==> config.mk <==
export PLATFORM = ihp-sg13g2
export DESIGN_NAME = npc_bpred
export DESIGN_NICKNAME = d
export VERILOG_FILES = /design/src/rtl/npc_pkg.sv /design/src/rtl/npc_btb.sv /design/src/rtl/npc_bpred.sv
export SDC_FILE = /design/constraint.sdc
export NUM_CORES = 2
export LEC_CHECK = 0
export ABC_CLOCK_PERIOD_IN_PS = 71700
export BUFFER_PORTS_ARGS = -buffer_cell sg13g2_buf_2
export CORE_ASPECT_RATIO = 0.9
export CORE_MARGIN = 20
export CORE_UTILIZATION = 55
export CTS_CLUSTER_SIZE = 8
export DETAILED_ROUTE_END_ITERATION = 6
export GPL_ROUTABILITY_DRIVEN = 1
export PLACE_DENSITY = 0.82
export SETUP_SLACK_MARGIN = 0.05
export SYNTH_ARGS = -nofsm -noshare
export SYNTH_HDL_FRONTEND = slang
export SYNTH_SLANG_ARGS = --single-unit
==> constraint.sdc <==
create_clock -name clk -period 71.7 [get_ports clk]
set_clock_uncertainty 0.05 [all_clocks]
set_input_delay 14.34 -clock clk [delete_from_list [all_inputs] [get_ports clk]]
set_output_delay 14.34 -clock clk [all_outputs]
set_load 0.01 [all_outputs]
==> src/rtl/npc_pkg.sv <==
// rtl/npc_pkg.sv - NPCOp encodings, counter constants and saturating counter update
package npc_pkg;

  localparam logic [3:0] NPC_SEQ  = 4'b0000;
  localparam logic [3:0] NPC_BEQ  = 4'b0001;
  localparam logic [3:0] NPC_BNE  = 4'b0010;
  localparam logic [3:0] NPC_BLTZ = 4'b0011;
  localparam logic [3:0] NPC_BLEZ = 4'b0100;
  localparam logic [3:0] NPC_BGTZ = 4'b0101;
  localparam logic [3:0] NPC_BGEZ = 4'b0110;
  localparam logic [3:0] NPC_J    = 4'b0111;
  localparam logic [3:0] NPC_JR   = 4'b1000;

  localparam logic [1:0] CNT_INIT_DEFAULT = 2'b10;
  localparam logic [1:0] CNT_RESET        = 2'b01;
  localparam logic [1:0] CNT_STRONG       = 2'b11;

  function automatic logic [1:0] cnt_sat_update(input logic [1:0] cnt, input logic inc);
    if (inc) begin
      return (cnt == 2'b11) ? cnt : cnt + 2'd1;
    end
    return (cnt == 2'b00) ? cnt : cnt - 2'd1;
  endfunction

endpackage

==> src/rtl/npc_btb.sv <==
// rtl/npc_btb.sv - direct-mapped BTB with 2-bit counters, one lookup and one update port
module npc_btb
  import npc_pkg::*;
#(
  parameter int          ADDR_W      = 32,
  parameter int          BTB_ENTRIES = 16,
  parameter logic [1:0]  CNT_INIT    = CNT_INIT_DEFAULT
) (
  input  logic              clk,
  input  logic              rst,
  input  logic [ADDR_W-1:0] lk_pc,
  output logic              lk_taken,
  output logic [ADDR_W-1:0] lk_target,
  input  logic              upd_en,
  input  logic [ADDR_W-1:0] upd_pc,
  input  logic              upd_taken,
  input  logic              upd_jump,
  input  logic [ADDR_W-1:0] upd_target,
  input  logic              inv_en
);

  localparam int IDX_W = $clog2(BTB_ENTRIES);
  localparam int TAG_W = ADDR_W - IDX_W - 2;

  logic [BTB_ENTRIES-1:0]             valid_q, valid_d;
  logic [BTB_ENTRIES-1:0][TAG_W-1:0]  tag_q, tag_d;
  logic [BTB_ENTRIES-1:0][ADDR_W-1:0] target_q, target_d;
  logic [BTB_ENTRIES-1:0][1:0]        cnt_q, cnt_d;

  logic [IDX_W-1:0] lk_idx, up_idx;
  logic [TAG_W-1:0] lk_tag, up_tag;
  logic             lk_hit, up_hit;
  logic             unused_pc_lsbs;

  assign lk_idx = lk_pc[IDX_W+1:2];
  assign lk_tag = lk_pc[ADDR_W-1:IDX_W+2];
  assign up_idx = upd_pc[IDX_W+1:2];
  assign up_tag = upd_pc[ADDR_W-1:IDX_W+2];
  assign unused_pc_lsbs = ^{lk_pc[1:0], upd_pc[1:0]};

  // Lookup reads registered state only, so a same-cycle write is not forwarded.
  assign lk_hit    = valid_q[lk_idx] && (tag_q[lk_idx] == lk_tag);
  assign lk_taken  = lk_hit && cnt_q[lk_idx][1];
  assign lk_target = target_q[lk_idx];
  assign up_hit    = valid_q[up_idx] && (tag_q[up_idx] == up_tag);

  always_comb begin
    valid_d  = valid_q;
    tag_d    = tag_q;
    target_d = target_q;
    cnt_d    = cnt_q;
    if (upd_en) begin
      if (up_hit) begin
        cnt_d[up_idx]    = cnt_sat_update(cnt_q[up_idx], upd_taken);
        target_d[up_idx] = upd_target;
      end else if (upd_taken) begin
        valid_d[up_idx]  = 1'b1;
        tag_d[up_idx]    = up_tag;
        target_d[up_idx] = upd_target;
        cnt_d[up_idx]    = upd_jump ? CNT_STRONG : CNT_INIT;
      end
    end else if (inv_en && up_hit && cnt_q[up_idx][1]) begin
      // A non-control op hitting a taken entry is an alias; drop it.
      valid_d[up_idx] = 1'b0;
    end
  end

  always_ff @(posedge clk or posedge rst) begin
    if (rst) begin
      valid_q  <= '0;
      tag_q    <= '0;
      target_q <= '0;
      cnt_q    <= {BTB_ENTRIES{CNT_RESET}};
    end else begin
      valid_q  <= valid_d;
      tag_q    <= tag_d;
      target_q <= target_d;
      cnt_q    <= cnt_d;
    end
  end

endmodule

==> src/rtl/npc_bpred.sv <==
// rtl/npc_bpred.sv - fetch PC register, BTB prediction and EX-stage branch resolution
module npc_bpred
  import npc_pkg::*;
#(
  parameter int                ADDR_W      = 32,
  parameter int                BTB_ENTRIES = 16,
  parameter logic [ADDR_W-1:0] RESET_PC    = 32'h0000_3000,
  parameter logic [1:0]        CNT_INIT    = CNT_INIT_DEFAULT
) (
  input  logic              clk,
  input  logic              rst,
  input  logic              stall,
  output logic [ADDR_W-1:0] if_pc,
  output logic              if_pred_taken,
  output logic [ADDR_W-1:0] if_pred_target,
  input  logic              ex_valid,
  input  logic [ADDR_W-1:0] ex_pc,
  input  logic [3:0]        ex_npcop,
  input  logic [ADDR_W-1:0] ex_imm,
  input  logic [ADDR_W-1:0] ex_rs,
  input  logic [ADDR_W-1:0] ex_rt,
  input  logic [ADDR_W-1:0] ex_jreg,
  input  logic [ADDR_W-1:0] ex_pred_target,
  output logic              redirect,
  output logic [ADDR_W-1:0] redirect_pc,
  output logic              branch_occur,
  output logic              isjump,
  output logic [31:0]       perf_branches,
  output logic [31:0]       perf_mispred
);

  localparam logic [31:0] PERF_MAX = 32'hFFFF_FFFF;

  logic [ADDR_W-1:0] pc_q, pc_d;
  logic [31:0]       perf_branches_q, perf_branches_d;
  logic [31:0]       perf_mispred_q, perf_mispred_d;

  logic              btb_taken;
  logic [ADDR_W-1:0] btb_target;
  logic [ADDR_W-1:0] seq, imm_sext, boff, jtgt, res_target, actual_next;
  logic              eq, neg, zero;
  logic              is_cond, is_jump, cond_taken;
  logic              unused_imm_hi;

  assign if_pc          = pc_q;
  assign if_pred_taken  = btb_taken;
  assign if_pred_target = btb_taken ? btb_target : pc_q + ADDR_W'(4);

  assign seq      = ex_pc + ADDR_W'(4);
  assign imm_sext = {{(ADDR_W-16){ex_imm[15]}}, ex_imm[15:0]};
  assign boff     = seq + (imm_sext << 2);
  assign jtgt     = {seq[ADDR_W-1:28], ex_imm[25:0], 2'b00};
  assign eq       = (ex_rs == ex_rt);
  assign neg      = ex_rs[ADDR_W-1];
  assign zero     = (ex_rs == '0);
  assign unused_imm_hi = ^ex_imm[ADDR_W-1:26];

  always_comb begin
    is_cond    = 1'b0;
    is_jump    = 1'b0;
    cond_taken = 1'b0;
    res_target = seq;
    unique case (ex_npcop)
      NPC_BEQ:  begin is_cond = 1'b1; cond_taken = eq;            res_target = boff; end
      NPC_BNE:  begin is_cond = 1'b1; cond_taken = !eq;           res_target = boff; end
      NPC_BLTZ: begin is_cond = 1'b1; cond_taken = neg;           res_target = boff; end
      NPC_BLEZ: begin is_cond = 1'b1; cond_taken = neg || zero;   res_target = boff; end
      NPC_BGTZ: begin is_cond = 1'b1; cond_taken = !neg && !zero; res_target = boff; end
      NPC_BGEZ: begin is_cond = 1'b1; cond_taken = !neg;          res_target = boff; end
      NPC_J:    begin is_jump = 1'b1; res_target = jtgt;    end
      NPC_JR:   begin is_jump = 1'b1; res_target = ex_jreg; end
      default:  ;
    endcase
  end

  assign actual_next  = (cond_taken || is_jump) ? res_target : seq;
  assign redirect     = ex_valid && (actual_next != ex_pred_target);
  assign redirect_pc  = actual_next;
  assign branch_occur = ex_valid && cond_taken;
  assign isjump       = ex_valid && is_jump;

  // jalr targets are register-dependent, so they never train the BTB.
  npc_btb #(
    .ADDR_W      (ADDR_W),
    .BTB_ENTRIES (BTB_ENTRIES),
    .CNT_INIT    (CNT_INIT)
  ) u_btb (
    .clk        (clk),
    .rst        (rst),
    .lk_pc      (pc_q),
    .lk_taken   (btb_taken),
    .lk_target  (btb_target),
    .upd_en     (ex_valid && (is_cond || (ex_npcop == NPC_J))),
    .upd_pc     (ex_pc),
    .upd_taken  (cond_taken || is_jump),
    .upd_jump   (ex_npcop == NPC_J),
    .upd_target (res_target),
    .inv_en     (ex_valid && !is_cond && !is_jump)
  );

  always_comb begin
    pc_d            = pc_q;
    perf_branches_d = perf_branches_q;
    perf_mispred_d  = perf_mispred_q;
    if (redirect) begin
      pc_d = redirect_pc;
    end else if (!stall) begin
      pc_d = if_pred_target;
    end
    if (ex_valid && (is_cond || is_jump) && (perf_branches_q != PERF_MAX)) begin
      perf_branches_d = perf_branches_q + 32'd1;
    end
    if (redirect && (perf_mispred_q != PERF_MAX)) begin
      perf_mispred_d = perf_mispred_q + 32'd1;
    end
  end

  always_ff @(posedge clk or posedge rst) begin
    if (rst) begin
      pc_q            <= RESET_PC;
      perf_branches_q <= '0;
      perf_mispred_q  <= '0;
    end else begin
      pc_q            <= pc_d;
      perf_branches_q <= perf_branches_d;
      perf_mispred_q  <= perf_mispred_d;
    end
  end

  assign perf_branches = perf_branches_q;
  assign perf_mispred  = perf_mispred_q;

endmodule
* Yosys cells after proc, flatten, opt, wreduce, memory -nomap -nowiden *
Index checks and enable logic that the tools add are counted.

storage, ports and cells
  bits in registers = 1,072
  output and inout bits = 164
  logic and storage cells = 170

operators by class
  $add $sub $neg = 7
  order comparisons = 3
  eq/ne operators = 18
  mux-type cells = 52
  bitwise operators = 4
  reductions and logical operators = 34

operators with widths
  cell                                                                    count
  512-bit 2-to-1 mux                                                      2
  512-bit bitwise mux                                                     1
  416-bit bitwise mux                                                     1
  32-bit 2-to-1 mux                                                       8
  26-bit binary-select mux with 4-bit select                              2
  32-bit binary-select mux with 4-bit select                              1
  32-bit demux with 4-bit select                                          1
  26-bit demux with 4-bit select                                          1
  32-bit one-hot mux with 3 select lines                                  1
  26-bit 2-to-1 mux                                                       3
  32-bit by 1-bit adder with 32-bit output (second input constant)        2
  32-bit by 3-bit adder with 32-bit output (second input constant)        2
  32-bit bitwise mux                                                      2
  16-bit 2-to-1 mux                                                       4
  32-bit inequality test (second input constant)                          2
  26-bit equality test                                                    2
  32-bit adder                                                            1
  32-bit equality test                                                    1
  32-bit logical NOT                                                      1
  32-bit inequality test                                                  1
  2-bit 2-to-1 mux                                                        9
  16-bit AND                                                              1
  2-bit binary-select mux with 4-bit select                               2
  4-bit by 3-bit equality test with 1-bit output (second input constant)  4
  27 further kinds                                                        63

* Longest topological paths before layout *
  word-level depth = 13
  mapped depth = 28
  mapped depth without buffers = 15

* Modules after synthesis *
From an unflattened synthesis, not the netlist that was laid out.

second synthesis, totals
  cell total of the unflattened synthesis = 4,952
  area total of the unflattened synthesis = 114,698.6 um^2

by module, submodules not included
  module     times used  cells an instance  area an instance (um^2)  sequential area each (um^2)
  npc_btb    1           3,228              92,765.8                 47,813.1
  npc_bpred  1           1,724              21,932.8                 4,702.9

* Worst setup path before layout *
Ideal clock, no wire load.

  kind = input-to-output
  start point = in ex_pc[4]
  end point = out redirect
  arrival time = 17.106 ns
  slack = 40.204 ns
  cell stages on the path = 27
  path buffers = 12
  path through = buf_8 -> nand4_1 -> buf_2 -> buf_8 -> or3_1 -> buf_4 -> o21ai_1 -> buf_2 -> and2_1 -> buf_1 -> a221oi_1 -> a21o_1 -> buf_2 -> or3_1 -> buf_8 -> buf_16 -> a22oi_1 -> mux2_1 -> o21ai_1 -> xor2_1 -> nor4_2 -> nand4_1 -> buf_4 -> nand2_2 -> buf_8 -> buf_16 -> inv_1

on the way
  cells in the longest elaborated chain, start to end = 6

RTL lines
  element                                       RTL line         text
  start: declaration                            npc_bpred.sv:17  input logic [ADDR_W-1:0] ex_pc,
  32-bit by 3-bit adder with 32-bit output (*)  npc_bpred.sv:49  assign seq = ex_pc + ADDR_W'(4);
  32-bit adder                                  npc_bpred.sv:51  assign boff = seq + (imm_sext << 2);
  32-bit one-hot mux with 3 select lines        npc_bpred.sv:63  unique case (ex_npcop)
  32-bit 2-to-1 mux (*)                         npc_bpred.sv:76  assign actual_next = (cond_taken || is_jump) ? res_target : seq;
  net redirect_pc[30]                           npc_bpred.sv:25  output logic [ADDR_W-1:0] redirect_pc,
  32-bit inequality test (*)                    npc_bpred.sv:77  assign redirect = ex_valid && (actual_next != ex_pred_target);
  1-bit logical AND (*)                         npc_bpred.sv:77
  end: declaration                              npc_bpred.sv:24  output logic redirect,

Mark *: on every way through the listed nets, which the timed path passes. The rest lies on a longest branch.

* Final worst setup path *
  start point = in ex_rs[1]
  end point = out redirect

on the way
  cells in the longest elaborated chain, start to end = 8
  elaborated cells on any way between the ends = 11
  classes of those cells = 2 x eq/ne; 2 x mux; 7 x reduce/logical

RTL lines
  element                                    RTL line         text
  start: declaration                         npc_bpred.sv:20  input logic [ADDR_W-1:0] ex_rs,
  32-bit logical NOT                         npc_bpred.sv:55  assign zero = (ex_rs == '0);
  1-bit logical NOT                          npc_bpred.sv:68  NPC_BGTZ: begin is_cond = 1'b1; cond_taken = !neg && !zero; res_target = boff; end
  1-bit logical AND                          npc_bpred.sv:68
  1-bit one-hot mux with 6 select lines (*)  npc_bpred.sv:63
  1-bit logical OR (*)                       npc_bpred.sv:76
  32-bit 2-to-1 mux (*)                      npc_bpred.sv:76
  32-bit inequality test (*)                 npc_bpred.sv:77
  1-bit logical AND (*)                      npc_bpred.sv:77

Every way passes the cells marked *; elsewhere a longest branch is shown, timed or not.

==> metrics.yaml <==
status: "finished, violations left"
violations: "max-fanout violations"
nWellTaps: 0
synth-seq-cells: 1072
clock_latency_ns: 0.42
cts_num_sinks: 1072
fin_tns_setup_ns: 0
die_w_um: 506
die_h_um: 460
fin_nets: 5920
cts_setup_buffers: 0
setup_viol: 0
initial_core_util_pct: 55.6
area_growth_pct: 11.1
tightestPinTransition_ns: 1.46
rsz0062_at_grt: "no"
ys.warnings.count: 1
clk_pin_slew_ns: 0.02
dr.first_iter.drc_count: 3845
grt_max_degree: 17
drive_above_1_share_pct: 9.87
min_period_ns: 33.73
start_kind: "input port"
syn_nets: 5267
synth.top_cell.area_share_pct: 48.8
synthCells: 5067
coreArea_sq_um: 194000
maxCapViolCount: 0
vias_per_cell: 8.03
drt-total-wl_mm: 263
cts-hold-fix-buffers: 0
slew_headroom_pct: 41.8
clockBufferDepth: 4
crit_arrival_ns: 19.34
synth_area_leaders: "dfrbpq_1, mux4_1, mux2_1"
cts-root-buf: "buf_16"
finalCritPeriodShare_pct: 47.0
maxSlewViolCount: 0
grt_pass1_wl_mm: 378
n_fill_cell: 8464
yosys.cell_types.count: 36
die-area_sq_um: 233000
critPathMaxFanout: 8
cp-end-kind: "primary output"
numPortBuffers: 357
grt.overflow.total: 0
cts_made_buffers: 183
synth_top_cell_by_area: "dfrbpq_1"
place_congestion: 0.605
grt_usage_pct: 14.0
dpl_cell_area_sq_um: 111000
grt_pass1_vias: 44900
core.rowCount: 110
irDropWorstVdd_v: 0.000361
p_leak_nw: 5620
drcViolationCount: 0
cts_resized: 0
crit_required_ns: 57.31
worstSetupPathType: "input port to primary output"
first_pass_iters: 5
antenna_found_initial: 4
final_cell_area_sq_um: 119000
htreeDepth: 5
power_density_nw_per_um2: 15.3
min_path_type: "register to register"
drv_fanout: 1
final_util_pct: 61.7
syn_area_sq_um: 108000
drtAntennaViolNets: 0
post_drt_wl_per_cell_um: 46.0
synth_ff_type: "dfrbpq_1"
dp.final_hpwl_mm: 198
yosysSeqAreaShare_pct: 48.8
ios: 364
fmax_mhz: 29.6
vias: 46000
cts_tree: "built"
hold_viol: 0
avgSynthCellArea_sq_um: 21.2
[metal layers]
metal / part of all wire, % / wire (um) / track usage (%) / vias up
Metal1: - / - / - / 20900
Metal2: 46 / 122000 / 32.9 / 22500
Metal3: 44 / 117000 / 22.3 / 2501
Metal4: 8.5 / 22300 / 1.89 / 109
Metal5: 0.78 / 2060 / 0.265 / -
[flip-flops by register name, summed over array words and instances, names as in the netlist]
register / count
u_btb.valid_q: 16
u_btb.tag_q: 416
u_btb.cnt_q: 32
if_pc: 32
perf_branches: 32
u_btb.target_q: 512
perf_mispred: 32
[logic make-up after synthesis]
family	count (synthesis)	share of synthesized area, %
simple gates	1231	9.90
flops	1072	48.8
compound gates	739	6.60
buf+inv	716	5.42
xor+xnor	272	3.67
mux	1037	25.6
[critical path, stage by stage]
cell	delay (ns)
buf_2	0.07
nor4_1	0.23
and4_1	0.25
and4_1	0.19
nor4_1	0.06
a221oi_1	0.51
nand2_1	0.38
a21oi_1	0.38
xnor2_1	0.34
and4_1	0.30
nand4_1	0.37
nor4_1	0.62
and4_1	0.30
nand4_1	0.55
nand2_2	0.28
inv_1	0.07
buf_2	0.10
[worst paths after layout]
check,startpoint,endpoint,slack [ns],cells after the start
hold reg to reg,u_btb.target_q[36],u_btb.target_q[36],0.23,2
setup reg to reg,if_pc[2],if_pc[31],66.35,16
min in group asynchronous,rst,u_btb.tag_q[291],14.28,2
hold / removal,u_btb.target_q[36],u_btb.target_q[36],0.23,2
setup / recovery,ex_rs[1],redirect,37.97,17
max in group asynchronous,rst,perf_branches[6],54.97,11
[layout by cell type (no fill, tap or decap)]
master     count
nor3_1        51
buf_1        772
nand2b_1      30
nand3_1      101
a21oi_1       92
nor2_1       115
and3_1        27
and2_1        46
inv_1         55
nand2_2        3
a21o_1        31
buf_2        357
o21ai_1      532
a221oi_1      37
xor2_1        81
nor4_2         5
or3_1         12
nand2_1      615
nand4_1       90
a21oi_2        1
nor2_2         3
nor2b_1       16
xnor2_1      191
nor3_2         7
nor4_1        41
and4_1        39
or4_1         13
a22oi_1       46
or2_1         13
dfrbpq_1    1072
nand3b_1       4
mux4_1       437
antennanp      2
buf_16       189
mux2_1       600
[power by group]
group / switching, W / internal, W / total, W
Clock: 0.000188 / 0.000383 / 0.000576
Sequential: 0.0000394 / 0.000907 / 0.000947
Combinational: 0.000141 / 0.000163 / 0.000306
[cell usage after synthesis, types with 3 or more instances]
master,count
nor3_1,51
buf_16,4
nand3_1,101
buf_2,132
dfrbpq_1,1072
nand3b_1,4
nand2_2,3
or3_1,12
a21oi_1,92
buf_1,491
nand4_1,90
o21ai_1,532
and2_1,46
a21o_1,31
and3_1,27
inv_1,55
a22oi_1,46
or4_1,13
or2_1,13
nand2b_1,30
mux2_1,600
a221oi_1,37
nor4_2,5
nor2_2,3
nor3_2,7
xnor2_1,191
nand2_1,615
and4_1,39
nor2b_1,16
nor4_1,41
mux4_1,437
nor2_1,115
buf_8,10
xor2_1,81
buf_4,24
[stage by stage]
stage               instances  total power [W]  worst slack, ns  hold slack, ns
floorplan                5067          0.00121            39.16           0.212
global placement         5535          0.00124            37.98           0.220
detailed placement       5535          0.00125            37.93           0.225
CTS                      5724          0.00181            37.90           0.232
global route             5726          0.00186            37.55           0.242
finish                   5726          0.00183            37.97           0.231
[final cells by class]
type,count,area (sq um),area share (%)
sequential,1072,52500,44.0
multi-input combinational,3279,49200,41.2
timing repair buffer,1129,8840,7.40
clock buffer,189,8570,7.18
inverter,55,299,0.251
antenna,2,10.9,0.00911
Power figures use the tool's default switching activity.
